==> src/rtl/dm_access_unit.sv <==
// ============================================================================
// Module   : dm_access_unit
// Purpose  : Load/store unit between the CPU memory stage and the data SRAM.
//            Optional macro MISALIGN_SPLIT_EN splits misaligned half/word
//            accesses into two SRAM accesses to consecutive words.
// Revision : 1.0 - initial release
// ============================================================================
`default_nettype none

module dm_access_unit #(
    parameter int ADDR_W = 14,
    parameter int DATA_W = 32
) (
    input  logic              clk,
    input  logic              rst,
    input  logic              req_valid,
    output logic              req_ready,
    input  logic              req_we,
    input  logic [1:0]        req_size,
    input  logic              req_unsigned,
    input  logic [ADDR_W+1:0] req_addr,
    input  logic [DATA_W-1:0] req_wdata,
    output logic              rsp_valid,
    output logic [DATA_W-1:0] rsp_rdata,
    output logic              rsp_err,
    output logic              dm_web,
    output logic [DATA_W-1:0] dm_bweb,
    output logic [ADDR_W-1:0] dm_addr,
    output logic [DATA_W-1:0] dm_data_in,
    input  logic [DATA_W-1:0] dm_data_out
);

    typedef enum logic [2:0] {
        ST_IDLE   = 3'd0,
        ST_ISSUE  = 3'd1,
        ST_ISSUE1 = 3'd2,
        ST_WAIT   = 3'd3,
        ST_RESP   = 3'd4
    } state_t;

    state_t              state_q, state_d;
    logic                we_q, we_d, uns_q, uns_d;
    logic [1:0]          size_q, size_d, off_q, off_d;
    logic                rsp_valid_q, rsp_valid_d, rsp_err_q, rsp_err_d;
    logic [DATA_W-1:0]   rsp_rdata_q, rsp_rdata_d;
    logic                dm_web_q, dm_web_d;
    logic [DATA_W-1:0]   dm_bweb_q, dm_bweb_d, dm_data_in_q, dm_data_in_d;
    logic [ADDR_W-1:0]   dm_addr_q, dm_addr_d;
    logic                w_misalign, w_err;
    logic [3:0]          w_be;
    logic [DATA_W-1:0]   w_di;
`ifdef MISALIGN_SPLIT_EN
    logic                split_q, split_d;
    logic [DATA_W-1:0]   lo_q, lo_d, hi_bweb_q, hi_bweb_d, hi_di_q, hi_di_d;
    logic [7:0]          w_be8;
    logic [63:0]         w_di64;
    logic [DATA_W-1:0]   w_rd;
`endif

    // Byte-enable to active-low bit mask.
    function automatic logic [31:0] f_bweb(input logic [3:0] be);
        return {{8{~be[3]}}, {8{~be[2]}}, {8{~be[1]}}, {8{~be[0]}}};
    endfunction

    function automatic logic [31:0] f_extract(input logic [31:0] w, input logic [1:0] off,
                                              input logic [1:0] size, input logic uns);
        logic [7:0]  b;
        logic [15:0] h;
        b = w[{off, 3'b000} +: 8];
        h = w[{off[1], 4'b0000} +: 16];
        case (size)
            2'b00:   return {{24{b[7] & ~uns}}, b};
            2'b01:   return {{16{h[15] & ~uns}}, h};
            default: return w;
        endcase
    endfunction

    always_comb begin
        w_misalign = ((req_size == 2'b01) && req_addr[0]) ||
                     ((req_size == 2'b10) && (req_addr[1:0] != 2'b00));
`ifdef MISALIGN_SPLIT_EN
        // Only a split that would wrap past the last word is refused.
        w_err  = (req_size == 2'b11) || (w_misalign && (&req_addr[ADDR_W+1:2]));
        w_be8  = ((req_size == 2'b01) ? 8'h03 : 8'h0F) << req_addr[1:0];
        w_di64 = {32'd0, (req_size == 2'b01) ? {16'd0, req_wdata[15:0]} : req_wdata}
                 << {req_addr[1:0], 3'b000};
        w_rd   = 32'({dm_data_out, lo_q} >> {off_q, 3'b000});
`else
        w_err  = (req_size == 2'b11) || w_misalign;
`endif
        case (req_size)
            2'b00: begin
                w_be = 4'b0001 << req_addr[1:0];
                w_di = {4{req_wdata[7:0]}};
            end
            2'b01: begin
                w_be = req_addr[1] ? 4'b1100 : 4'b0011;
                w_di = {2{req_wdata[15:0]}};
            end
            default: begin
                w_be = 4'hF;
                w_di = req_wdata;
            end
        endcase
    end

    always_comb begin
        state_d      = state_q;
        we_d         = we_q;
        uns_d        = uns_q;
        size_d       = size_q;
        off_d        = off_q;
        rsp_valid_d  = 1'b0;
        rsp_err_d    = 1'b0;
        rsp_rdata_d  = '0;
        dm_web_d     = 1'b1;
        dm_bweb_d    = '1;
        dm_addr_d    = dm_addr_q;
        dm_data_in_d = dm_data_in_q;
`ifdef MISALIGN_SPLIT_EN
        split_d      = split_q;
        lo_d         = lo_q;
        hi_bweb_d    = hi_bweb_q;
        hi_di_d      = hi_di_q;
`endif
        case (state_q)
            ST_IDLE: begin
                if (req_valid) begin
                    we_d      = req_we;
                    uns_d     = req_unsigned;
                    size_d    = req_size;
                    off_d     = req_addr[1:0];
                    dm_addr_d = req_addr[ADDR_W+1:2];
                    if (w_err) begin
                        state_d     = ST_RESP;
                        rsp_valid_d = 1'b1;
                        rsp_err_d   = 1'b1;
                    end else begin
                        state_d  = ST_ISSUE;
                        dm_web_d = ~req_we;
`ifdef MISALIGN_SPLIT_EN
                        split_d   = w_misalign;
                        hi_bweb_d = f_bweb(w_be8[7:4]);
                        hi_di_d   = w_di64[63:32];
                        if (req_we) begin
                            dm_bweb_d    = w_misalign ? f_bweb(w_be8[3:0]) : f_bweb(w_be);
                            dm_data_in_d = w_misalign ? w_di64[31:0] : w_di;
                        end
`else
                        if (req_we) begin
                            dm_bweb_d    = f_bweb(w_be);
                            dm_data_in_d = w_di;
                        end
`endif
                    end
                end
            end
            ST_ISSUE: begin
`ifdef MISALIGN_SPLIT_EN
                if (split_q) begin
                    state_d   = ST_ISSUE1;
                    dm_addr_d = dm_addr_q + 1'b1;
                    dm_web_d  = ~we_q;
                    if (we_q) begin
                        dm_bweb_d    = hi_bweb_q;
                        dm_data_in_d = hi_di_q;
                    end
                end else if (we_q) begin
                    state_d     = ST_RESP;
                    rsp_valid_d = 1'b1;
                end else begin
                    state_d = ST_WAIT;
                end
`else
                if (we_q) begin
                    state_d     = ST_RESP;
                    rsp_valid_d = 1'b1;
                end else begin
                    state_d = ST_WAIT;
                end
`endif
            end
`ifdef MISALIGN_SPLIT_EN
            ST_ISSUE1: begin
                lo_d = dm_data_out;
                if (we_q) begin
                    state_d     = ST_RESP;
                    rsp_valid_d = 1'b1;
                end else begin
                    state_d = ST_WAIT;
                end
            end
`endif
            ST_WAIT: begin
                state_d     = ST_RESP;
                rsp_valid_d = 1'b1;
`ifdef MISALIGN_SPLIT_EN
                rsp_rdata_d = split_q ? f_extract(w_rd, 2'b00, size_q, uns_q)
                                      : f_extract(dm_data_out, off_q, size_q, uns_q);
`else
                rsp_rdata_d = f_extract(dm_data_out, off_q, size_q, uns_q);
`endif
            end
            ST_RESP: state_d = ST_IDLE;
            default: state_d = ST_IDLE;
        endcase
    end

    always_ff @(posedge clk) begin
        if (rst) begin
            state_q      <= ST_IDLE;
            we_q         <= 1'b0;
            uns_q        <= 1'b0;
            size_q       <= 2'b00;
            off_q        <= 2'b00;
            rsp_valid_q  <= 1'b0;
            rsp_err_q    <= 1'b0;
            rsp_rdata_q  <= '0;
            dm_web_q     <= 1'b1;
            dm_bweb_q    <= '1;
            dm_addr_q    <= '0;
            dm_data_in_q <= '0;
`ifdef MISALIGN_SPLIT_EN
            split_q      <= 1'b0;
            lo_q         <= '0;
            hi_bweb_q    <= '1;
            hi_di_q      <= '0;
`endif
        end else begin
            state_q      <= state_d;
            we_q         <= we_d;
            uns_q        <= uns_d;
            size_q       <= size_d;
            off_q        <= off_d;
            rsp_valid_q  <= rsp_valid_d;
            rsp_err_q    <= rsp_err_d;
            rsp_rdata_q  <= rsp_rdata_d;
            dm_web_q     <= dm_web_d;
            dm_bweb_q    <= dm_bweb_d;
            dm_addr_q    <= dm_addr_d;
            dm_data_in_q <= dm_data_in_d;
`ifdef MISALIGN_SPLIT_EN
            split_q      <= split_d;
            lo_q         <= lo_d;
            hi_bweb_q    <= hi_bweb_d;
            hi_di_q      <= hi_di_d;
`endif
        end
    end

    assign req_ready  = (state_q == ST_IDLE);
    assign rsp_valid  = rsp_valid_q;
    assign rsp_err    = rsp_err_q;
    assign rsp_rdata  = rsp_rdata_q;
    assign dm_web     = dm_web_q;
    assign dm_bweb    = dm_bweb_q;
    assign dm_addr    = dm_addr_q;
    assign dm_data_in = dm_data_in_q;

endmodule

`default_nettype wire

==> config.mk <==
export PLATFORM = asap7
export DESIGN_NAME = dm_access_unit
export DESIGN_NICKNAME = d
export VERILOG_FILES = /design/src/rtl/dm_access_unit.sv
export SDC_FILE = /design/constraint.sdc
export NUM_CORES = 1
export LEC_CHECK = 0
export ABC_AREA = 1
export BUFFER_PORTS_ARGS = -buffer_cell BUFx4_ASAP7_75t_R
export CORE_MARGIN = 2
export CORE_UTILIZATION = 48
export CORNER = TC
export CTS_BUF_LIST = BUFx8_ASAP7_75t_R
export CTS_CLUSTER_DIAMETER = 8
export DETAILED_ROUTE_END_ITERATION = 8
export PLACE_DENSITY = 0.81
export SETUP_SLACK_MARGIN = 15.0
export SLEW_MARGIN = 20
export SYNTH_ARGS = -nofsm -noshare
export SYNTH_HDL_FRONTEND = slang
export SYNTH_SLANG_ARGS = --single-unit
==> constraint.sdc <==
# times in ps, capacitances in fF
create_clock -name clk -period 225 [get_ports clk]
set_input_delay 67.5 -clock clk [delete_from_list [all_inputs] [get_ports clk]]
set_output_delay 67.5 -clock clk [all_outputs]
set_load 0.5 [all_outputs]
Word level (Yosys, flattened, before mapping). Cells that the tools add are included.

Equal/unequal tests: 7. Shift operators: 3. Multiplexer cells: 12. Bitwise logic cells: 12. Reductions and logical operators: 14.

Operator list (number): 32-bit one-hot mux with 2 select lines (2); 32-bit by 6-bit variable part select with 16-bit output (1); 32-bit by 6-bit variable part select with 8-bit output (1); 1-bit inverter (10); 3-bit 2-to-1 mux (3); 3-bit one-hot mux with 3 select lines (1); 4-bit one-hot mux with 2 select lines (1); 5-bit OR reduction (1); 2-bit by 1-bit == test with 1-bit output (second input constant) (2); 2-bit == test (second input constant) (2); 2-bit logical NOT (2); 4-bit 2-to-1 mux (1); 4-bit AND reduction (1); 2-bit OR reduction (2); 4-bit OR reduction (1); 1-bit by 2-bit << shifter with 4-bit output (first input constant) (1); 3-bit by 1-bit == test with 1-bit output (second input constant) (1); 3-bit by 2-bit == test with 1-bit output (second input constant) (1); 3-bit logical NOT (1); 1-bit 2-to-1 mux (3); 1-bit one-hot mux with 3 select lines (1); 1-bit AND (2); 1-bit logical AND (2); 1-bit logical OR (2); other kinds (3) (3).

Flip-flop bits (word level): 115. Input bits: 87. Output and inout port bits: 114. Word-level logic and storage cells: 60.

Depth between registers and ports, before layout. Gate-level depths: netlist (run 1).

Word-level depth: 7. Mapped depth: 7. Gate-level depth less buffers: 6.

Worst setup path after synthesis (run 1). Ideal clock, no wire load.

Path kind: reg2reg. Start: reg size_q[1]. End: reg rsp_rdata_q[21] (netlist: rsp_rdata[21]). Setup time: 21.5 ps. Data arrival time: 236.0 ps. Data required time: 203.5 ps. Path slack: -32.5 ps. Stages on the path, launching flop included: 7. Buffers on the path: 1. Period minus slack after synthesis: 257.5 ps. Path through: DFFHQNx1 INVx4 NOR2x2 AND3x1 OAI21x1 BUFx6f AOI21x1.

Cells in the longest elaborated chain, start to end: 2. Elaborated cells on any way between the ends: 3. Those cells by class: 1 x eq/ne; 1 x mux; 1 x reduce/logical.

RTL lines: start, declared (RTL line 43) `logic [1:0] size_q, size_d, off_q, off_d;`; start signal, assigned (RTL line 233) `size_q <= size_d;`; 2-bit by 1-bit == test with 1-bit output / 2-bit logical NOT (equally long branches) (RTL line 71) `case (size)`; 32-bit one-hot mux with 2 select lines * (RTL line 71); end signal, assigned (RTL line 237) `rsp_rdata_q <= rsp_rdata_d;`; end, declared (RTL line 45) `logic [DATA_W-1:0] rsp_rdata_q, rsp_rdata_d;`.

Every way passes the cells marked *; elsewhere a longest branch is shown, timed or not. A chain may end at the register's enable or synchronous reset.

Worst setup path after layout (run 1).
Start: reg state_q[2]. End: reg dm_data_in_q[15] (netlist: dm_data_in[15]).

Cells in the longest elaborated chain, start to end: 2.

RTL lines: start, declared (RTL line 41) `state_t state_q, state_d;`; start signal, assigned (RTL line 230) `state_q <= state_d;`; 3-bit logical NOT (RTL line 126) `case (state_q)`; 4-bit AND reduction (no source line); end signal, assigned (RTL line 241) `dm_data_in_q <= dm_data_in_d;`; end, declared (RTL line 47) `logic [DATA_W-1:0] dm_bweb_q, dm_bweb_d, dm_data_in_q, dm_data_in_d;`.

No other way between the ends.

==> flow_results.xml, run 1 <==
<?xml version="1.0" encoding="UTF-8"?>
<metrics>
  <group name="floorplanning">
    <metric name="design.portCount" unit="">201</metric>
    <metric name="initial_utilization" unit="%">49.6</metric>
    <metric name="floorplan.die_area" unit="sq um">263</metric>
    <metric name="vertical_die_dimension" unit="microns">16.2</metric>
    <metric name="core.rowCount" unit="">44</metric>
    <metric name="core_region_area" unit="sq um">144</metric>
    <metric name="die_x" unit="microns">16.2</metric>
  </group>
  <group name="clock_tree">
    <metric name="clock_tree_from_tritoncts" unit="">built</metric>
    <metric name="clk_latency" unit="ps">56</metric>
    <metric name="cts.path.max_buffers" unit="">2</metric>
    <metric name="h_tree_depth" unit="">3</metric>
    <metric name="number_of_clock_sinks_seen_by_cts" unit="">94</metric>
    <metric name="clk_pin_slew" unit="ps">20</metric>
    <metric name="cts_buffers" unit="">9</metric>
    <metric name="cts_root_buf" unit="">BUFx8_ASAP7_75t_R</metric>
  </group>
  <group name="synth">
    <metric name="synthAdderAreaFrac" unit="%">0</metric>
    <metric name="dominantRegCellSynth" unit="">DFFHQNx1_ASAP7_75t_R</metric>
    <metric name="synth.net_count" unit="">682</metric>
    <metric name="synth.most_common_cell" unit="">INVx1_ASAP7_75t_R</metric>
    <metric name="synth_top_area_cell" unit="">DFFHQNx1_ASAP7_75t_R</metric>
    <metric name="synth_area" unit="sq um">71.6</metric>
    <metric name="largest_family_of_logic_cells_by_synthesized_area" unit="">compound AO/OA/AOI/OAI gates</metric>
    <metric name="synth.ff_latch_count" unit="">94</metric>
    <metric name="yosys.area_share.xor_xnor" unit="%">0</metric>
    <metric name="post_synthesis_compound_gate_area_fraction" unit="%">32.9</metric>
    <metric name="synth_simple_gate_area_share" unit="%">15.3</metric>
    <metric name="ys_warn_count" unit="">1</metric>
    <metric name="post_synth_main_area_contributors" unit="">DFFHQNx1_ASAP7_75t_R, AOI21x1_ASAP7_75t_R, OAI21x1_ASAP7_75t_R</metric>
    <metric name="area_fraction_of_the_dominant_cell_type_after_synthesis" unit="%">38.3</metric>
    <metric name="async_flop_share" unit="%">0</metric>
    <metric name="synth.distinct_cells" unit="">24</metric>
    <metric name="synth_sequential_area_ratio" unit="%">38.3</metric>
    <metric name="synth.avg_cell_area" unit="sq um">0.120</metric>
    <metric name="postSynthCellCount" unit="">595</metric>
    <metric name="synth.cells.most_frequent" unit="">INVx1_ASAP7_75t_R, DFFHQNx1_ASAP7_75t_R, AOI21x1_ASAP7_75t_R</metric>
  </group>
  <group name="sta">
    <metric name="finalHoldWorstSlack" unit="ps">38.3</metric>
    <metric name="worst-slew-pin-transition" unit="ps">95.9</metric>
    <metric name="final_critical_path_setup_slack" unit="ps">-13.4</metric>
    <metric name="maxSlewHeadroom" unit="%">70.0</metric>
    <metric name="finalSetupViolCount" unit="">41</metric>
    <metric name="timing.fmax" unit="MHz">4200</metric>
    <metric name="fin_crit" unit="ps">238</metric>
    <metric name="clock_skew" unit="ps">3.63</metric>
    <metric name="final-hold-violation-count" unit="">0</metric>
    <metric name="unrepaired_setup_endpoints_after_global_routing" unit="">true</metric>
    <metric name="count_of_final_max_slew_check_failures" unit="">0</metric>
    <metric name="setup_total_negative_slack" unit="ps">-195</metric>
    <metric name="tcrit_tclk_final" unit="%">106</metric>
  </group>
  <group name="route">
    <metric name="post_drt_wl_per_cell" unit="microns">2.32</metric>
    <metric name="dr.pass1.iters" unit="">4</metric>
    <metric name="ant_nets" unit="">0</metric>
    <metric name="detailedRoute.firstIterationViolations" unit="">126</metric>
    <metric name="totalWireLength" unit="microns">2280</metric>
    <metric name="via_per_inst" unit="">6.50</metric>
    <metric name="drcViolationCount" unit="">0</metric>
    <metric name="wl_m2" unit="microns">721</metric>
    <metric name="routed-wl-m3" unit="microns">1150</metric>
    <metric name="wl_m4" unit="microns">269</metric>
    <metric name="route.vias.total" unit="">6386</metric>
  </group>
  <group name="layout">
    <metric name="share_of_layout_cells_above_drive_strength_1" unit="%">53.5</metric>
    <metric name="finalNetCount" unit="">976</metric>
    <metric name="postLayoutCellArea" unit="sq um">115</metric>
    <metric name="antenna_cells_inserted" unit="">0</metric>
    <metric name="syn_to_final_growth" unit="%">61.0</metric>
    <metric name="num-fill-cells" unit="">566</metric>
  </group>
  <group name="placement">
    <metric name="gp_congestion" unit="">0.588</metric>
    <metric name="placed_cell_area" unit="sq um">96.8</metric>
    <metric name="buffer_ports.inserted" unit="">200</metric>
    <metric name="half_perimeter_wire_length_after_placement" unit="microns">1590</metric>
    <metric name="place_worst_setup_slack" unit="ps">-24.9</metric>
  </group>
  <group name="grt">
    <metric name="global_route.overflow_total" unit="">0</metric>
    <metric name="grt_max_degree" unit="">33</metric>
    <metric name="grt.total_usage" unit="%">9.20</metric>
    <metric name="grt_pass1_vias" unit="">5733</metric>
    <metric name="grt_first_pass_wirelength" unit="microns">3040</metric>
  </group>
  <group name="critical_path">
    <metric name="crit_path_kind" unit="">reg -&gt; reg</metric>
    <metric name="crit_path_end_kind" unit="">register</metric>
    <metric name="worst-r2r-setup-slack" unit="ps">-13</metric>
    <metric name="critical_path_required" unit="ps">265</metric>
    <metric name="critical-path-top-cell-by-count" unit="">BUFx6f_ASAP7_75t_R</metric>
    <metric name="critical_path.n_buffers_inverters" unit="">3</metric>
    <metric name="r2r-end" unit="">dm_data_in[15]$_SDFFE_PP0P_</metric>
    <metric name="crit_path_cell_trace" unit="">AND3x4, NAND2x2, NOR2x2, BUFx6f, BUFx6f, BUFx12f, OAI21x1, AOI21x1</metric>
    <metric name="cp_top_family" unit="">simple AND/OR/NAND/NOR gates</metric>
    <metric name="worstReg2RegStart" unit="">state_q[2]$_SDFFE_PP0P_</metric>
    <metric name="timing.critical_path.from_type" unit="">register</metric>
    <metric name="cp_data_arrival_time" unit="ps">279</metric>
    <metric name="worst_path_max_delay_cell" unit="">DFFHQNx1_ASAP7_75t_R</metric>
    <metric name="timing.critical_path.fanout_max" unit="">7</metric>
    <metric name="timing.reg2reg.worst_path_depth" unit="">8</metric>
    <metric name="cp_slowest_stage_delay" unit="ps">59</metric>
  </group>
  <group name="power_and_ir_drop">
    <metric name="pwr_density_cell" unit="mW/mm^2">11500</metric>
    <metric name="leakage" unit="uW">0.138</metric>
    <metric name="total_power" unit="uW">1320</metric>
    <metric name="peak_supply_drop" unit="mV">4.31</metric>
  </group>
  <group name="outcome">
    <metric name="failed_checks" unit="">setup timing</metric>
    <metric name="outcome" unit="">finished with violations</metric>
  </group>
  <group name="worst_hold_path">
    <metric name="hold_path_end" unit="">dm_addr[11]$_SDFFE_PP0P_</metric>
    <metric name="min_path_type" unit="">in -&gt; reg</metric>
    <metric name="min_from" unit="">req_addr[13]</metric>
    <metric name="hold_path_cell_cnt" unit="">3</metric>
  </group>
  <group name="job">
    <metric name="cap_viol_max_count" unit="">0</metric>
  </group>
</metrics>
-- stage by stage --
step           util [%]  std cells
4_1_cts            74.3        932
5_1_grt            79.9        982
3_3_place_gp       67.1        866
2_1_floorplan         -        595
3_5_place_dp       67.1        866
6_report           79.9        982
-- final cells by class --
cell class	count	area, sq um	area share (%)
multi-input cells	327	37.3	32.3
inverters	110	5.38	4.67
clock inverters	7	0.598	0.518
repair buffers	347	40.5	35.1
clock buffers	9	1.57	1.37
flip-flops and latches	94	27.4	23.8
well taps	88	2.57	2.23
-- placed cells by master (no fill, tap or decap), types with 4 or more instances in the layout --
cell,synthesis,layout
NAND2x2_ASAP7_75t_R,1,20
AO21x2_ASAP7_75t_R,0,5
NOR2x1_ASAP7_75t_R,18,14
AND2x2_ASAP7_75t_R,31,17
INVx2_ASAP7_75t_R,1,27
INVx4_ASAP7_75t_R,1,4
AO21x1_ASAP7_75t_R,24,19
OR2x2_ASAP7_75t_R,5,5
INVx3_ASAP7_75t_R,0,5
NAND2x1_ASAP7_75t_R,61,42
AOI21x1_ASAP7_75t_R,81,81
AOI22x1_ASAP7_75t_R,17,17
BUFx4_ASAP7_75t_R,0,87
AO22x1_ASAP7_75t_R,6,6
BUFx8_ASAP7_75t_R,0,9
OAI21x1_ASAP7_75t_R,61,61
INVx1_ASAP7_75t_R,108,79
OA21x2_ASAP7_75t_R,12,12
AND2x4_ASAP7_75t_R,0,14
NOR2x2_ASAP7_75t_R,1,5
BUFx3_ASAP7_75t_R,4,105
DFFHQNx1_ASAP7_75t_R,94,93
BUFx12f_ASAP7_75t_R,0,14
BUFx4f_ASAP7_75t_R,0,62
BUFx6f_ASAP7_75t_R,1,79
-- flip-flops by register name, indices dropped and copies added (netlist names) --
register,count
dm_web,1
off_q,2
rsp_err,1
rsp_valid,1
uns_q,1
dm_addr,14
state_q,3
size_q,2
dm_data_in,32
dm_bweb,4
rsp_rdata,32
we_q,1
-- report_power, final --
group          switching (uW)  leakage (uW)  internal, uW
combinational             207         0.114           237
sequential               14.0        0.0208           523
clock                     189       0.00284           151
total                     410         0.138           911
-- kinds of logic after synthesis --
family | after synthesis
DFF | 94
and+or+nand+nor | 123
AOI/OAI and AO/OA | 204
buffers and inverters | 174
-- worst max path at each step --
stage	from	to	slack, ps	depth (start not counted)
floorplan	size_q[1]$_SDFFE_PP0P_	rsp_rdata[21]$_SDFF_PP0_	-27	6
global placement	req_size[0]	dm_data_in[31]$_SDFFE_PP0P_	-22	7
detailed placement	req_size[1]	dm_data_in[13]$_SDFFE_PP0P_	-25	7
CTS	state_q[2]$_SDFFE_PP0P_	req_ready	-13	2
global route	state_q[2]$_SDFFE_PP0P_	dm_data_in[15]$_SDFFE_PP0P_	-19	8
finish	state_q[2]$_SDFFE_PP0P_	dm_data_in[15]$_SDFFE_PP0P_	-13	8
-- worst register-to-register path, stage by stage, from the launching register on --
cell and delay [ps]:
DFFHQNx1_ASAP7_75t_R 59, AND3x4_ASAP7_75t_R 34, NAND2x2_ASAP7_75t_R 15, NOR2x2_ASAP7_75t_R 21, BUFx6f_ASAP7_75t_R 24, BUFx6f_ASAP7_75t_R 19, BUFx12f_ASAP7_75t_R 18, OAI21x1_ASAP7_75t_R 16
AOI21x1_ASAP7_75t_R 15
-- per-layer routing --
layer | up-vias | share of wire (%) | global-route usage [%]
M2 | 3325 | 32 | 16.9
M7 | - | 0 | 0
M5 | 0 | 5.7 | 3.68
M6 | 0 | 0 | 0
M1 | 2438 | - | -
M3 | 489 | 51 | 19.3
M4 | 134 | 12 | 4.86
-- repair_timing --
| item | 4_1_cts | 5_1_grt |
|---|---|---|
| hold buffers | 0 | 0 |
| hold endpoints to repair | 0 | 0 |
| cloned | 3 | 10 |
| setup buffers | 47 | 44 |
| endpoints found under the setup margin | 152 | 183 |
| pin swaps | 18 | 44 |
| resized for setup | 182 | 102 |
Note: power is estimated with default switching activity, not from simulation.
==> run 2, diff against run 1 <==
Settings changed: MAX_ROUTING_LAYER set to M5.
==> flow_results.xml, run 2 (synthesis results as in run 1) <==
<?xml version="1.0" encoding="UTF-8"?>
<metrics>
  <group name="outcome">
    <metric name="outcome" unit="">finished with violations</metric>
    <metric name="failed_checks" unit="">setup timing</metric>
  </group>
  <group name="grt">
    <metric name="grt_max_degree" unit="">33</metric>
    <metric name="grt_first_pass_wirelength" unit="microns">3060</metric>
    <metric name="global_route.overflow_total" unit="">0</metric>
    <metric name="grt.total_usage" unit="%">12.0</metric>
    <metric name="grt_pass1_vias" unit="">5755</metric>
  </group>
  <group name="sta">
    <metric name="finalSetupViolCount" unit="">72</metric>
    <metric name="count_of_final_max_slew_check_failures" unit="">0</metric>
    <metric name="final-hold-violation-count" unit="">0</metric>
    <metric name="clock_skew" unit="ps">4.27</metric>
    <metric name="timing.fmax" unit="MHz">4220</metric>
    <metric name="tcrit_tclk_final" unit="%">105</metric>
    <metric name="worst-slew-pin-transition" unit="ps">97.3</metric>
    <metric name="final_critical_path_setup_slack" unit="ps">-12.2</metric>
    <metric name="unrepaired_setup_endpoints_after_global_routing" unit="">true</metric>
    <metric name="setup_total_negative_slack" unit="ps">-440</metric>
    <metric name="maxSlewHeadroom" unit="%">69.6</metric>
    <metric name="fin_crit" unit="ps">237</metric>
  </group>
  <group name="layout">
    <metric name="final_util" unit="%">76.3</metric>
    <metric name="multi_input_area" unit="sq um">36.8</metric>
    <metric name="antenna_cells_inserted" unit="">0</metric>
    <metric name="finish.cell_count_without_fillers" unit="">958</metric>
    <metric name="final_common_cell" unit="">BUFx4_ASAP7_75t_R</metric>
    <metric name="syn_to_final_growth" unit="%">53.7</metric>
    <metric name="ff_latch_area" unit="sq um">27.4</metric>
    <metric name="finalNetCount" unit="">952</metric>
    <metric name="commonest_non_fill_non_tap_cells_in_the_layout" unit="">BUFx4_ASAP7_75t_R, BUFx3_ASAP7_75t_R, DFFHQNx1_ASAP7_75t_R, AOI21x1_ASAP7_75t_R, INVx1_ASAP7_75t_R</metric>
    <metric name="num-fill-cells" unit="">655</metric>
    <metric name="share_of_layout_cells_above_drive_strength_1" unit="%">51.6</metric>
  </group>
  <group name="critical_path">
    <metric name="cp_data_arrival_time" unit="ps">280</metric>
    <metric name="worst_setup_path_startpoint" unit="">state_q[2]$_SDFFE_PP0P_</metric>
    <metric name="timing.critical_path.fanout_max" unit="">16</metric>
    <metric name="crit_path_cell_trace" unit="">AND3x4, BUFx4f, NAND2x2, NOR2x2, BUFx12f, AND2x4, NOR2x1</metric>
    <metric name="critical_path.n_buffers_inverters" unit="">2</metric>
    <metric name="crit_path_kind" unit="">reg -&gt; reg</metric>
    <metric name="cp_top_family" unit="">simple AND/OR/NAND/NOR gates</metric>
    <metric name="timing.critical_path.from_type" unit="">register</metric>
    <metric name="worstReg2RegStart" unit="">state_q[2]$_SDFFE_PP0P_</metric>
    <metric name="critical_path_required" unit="ps">268</metric>
    <metric name="worst_path_max_delay_cell" unit="">DFFHQNx1_ASAP7_75t_R</metric>
    <metric name="cp_slowest_stage_delay" unit="ps">58</metric>
    <metric name="crit_path_end_kind" unit="">register</metric>
  </group>
  <group name="clock_tree">
    <metric name="number_of_clock_sinks_seen_by_cts" unit="">94</metric>
    <metric name="cts_root_buf" unit="">BUFx8_ASAP7_75t_R</metric>
    <metric name="clk_pin_slew" unit="ps">20</metric>
    <metric name="h_tree_depth" unit="">3</metric>
    <metric name="cts.hold.buffers_added" unit="">0</metric>
    <metric name="clock_tree_from_tritoncts" unit="">built</metric>
    <metric name="clk_latency" unit="ps">56</metric>
    <metric name="cts.path.max_buffers" unit="">2</metric>
    <metric name="cts_buffers" unit="">9</metric>
  </group>
  <group name="placement">
    <metric name="gp_congestion" unit="">0.636</metric>
    <metric name="buffer_ports.inserted" unit="">200</metric>
    <metric name="place_worst_setup_slack" unit="ps">-24.0</metric>
    <metric name="half_perimeter_wire_length_after_placement" unit="microns">1590</metric>
    <metric name="place.detailed.instances" unit="">866</metric>
  </group>
  <group name="route">
    <metric name="route.vias.total" unit="">6051</metric>
    <metric name="ant_nets" unit="">0</metric>
    <metric name="detailedRoute.firstIterationViolations" unit="">153</metric>
    <metric name="dr.pass1.iters" unit="">4</metric>
    <metric name="via_per_inst" unit="">6.32</metric>
    <metric name="wl_m4" unit="microns">248</metric>
    <metric name="drcViolationCount" unit="">0</metric>
    <metric name="top_layer_used" unit="">M5</metric>
    <metric name="wl_m2" unit="microns">653</metric>
    <metric name="totalWireLength" unit="microns">2050</metric>
    <metric name="post_drt_wl_per_cell" unit="microns">2.14</metric>
    <metric name="routed-wl-m3" unit="microns">1020</metric>
  </group>
  <group name="power_and_ir_drop">
    <metric name="leakage" unit="uW">0.127</metric>
    <metric name="pwr_density_cell" unit="mW/mm^2">11500</metric>
    <metric name="total_power" unit="uW">1270</metric>
    <metric name="peak_supply_drop" unit="mV">4.38</metric>
  </group>
  <group name="job">
    <metric name="cap_viol_max_count" unit="">0</metric>
  </group>
  <group name="worst_hold_path">
    <metric name="min_path_type" unit="">in -&gt; reg</metric>
    <metric name="min_from" unit="">req_addr[5]</metric>
  </group>
  <group name="floorplanning">
    <metric name="core_region_area" unit="sq um">144</metric>
    <metric name="design.portCount" unit="">201</metric>
    <metric name="initial_utilization" unit="%">49.6</metric>
    <metric name="floorplan.die_area" unit="sq um">263</metric>
    <metric name="die_x" unit="microns">16.2</metric>
    <metric name="core.rowCount" unit="">44</metric>
    <metric name="vertical_die_dimension" unit="microns">16.2</metric>
  </group>
</metrics>
==> run 2: repair_timing <==
item | 4_1_cts | 5_1_grt
resized for setup | 146 | 47
pin swaps | 14 | 13
setup endpoints to repair | 150 | 197
setup buffers | 47 | 25
cloned | 1 | 4
==> run 2: per-stage QoR <==
step	hold WS (ps)	area [sq um]
3_3_place_gp	52.5	96.8
4_1_cts	36.7	106
2_1_floorplan	51.4	74.2
5_1_grt	36.5	110
6_report	38.6	110
3_5_place_dp	53.0	96.8
==> run 2: final timing paths <==
kind | end | cells after the start | slack, ps
max | dm_data_in[18]$_SDFFE_PP0P_ | 7 | -12
min | dm_addr[3]$_SDFFE_PP0P_ | 3 | 39
max reg2reg | dm_data_in[18]$_SDFFE_PP0P_ | 7 | -12
min reg2reg | dm_data_in[4]$_SDFFE_PP0P_ | 3 | 65
==> run 2: routing by layer <==
layer / GRT usage (%) / up-vias
M4: 5.11 / 123
M1: - / 2390
M6: - / 0
M5: 4.38 / 0
M2: 17.1 / 3143
M7: - / -
M3: 18.7 / 395
==> run 2: report_power, final <==
| group | switching (uW) | total, uW | internal [uW] |
|---|---|---|---|
| logic | 192 | 394 | 202 |
| clock network | 177 | 339 | 162 |
| registers | 13.8 | 537 | 524 |
| total | 383 | 1270 | 888 |
==> run 2: final cells by class <==
cell class              count  area share, %
multi-input cells         327           33.4
clock buffers              10           1.59
inverters                 110           4.87
repair buffers            323           32.4
clock inverters             6          0.411
well taps                  88           2.33
flip-flops and latches     94           24.9
==> run 2: worst register-to-register path: cells and delay by family, from the launching register on <==
kind | cells | stage delay, ps
flops | 1 | 58
simple gates | 5 | 116
buf+inv | 2 | 50
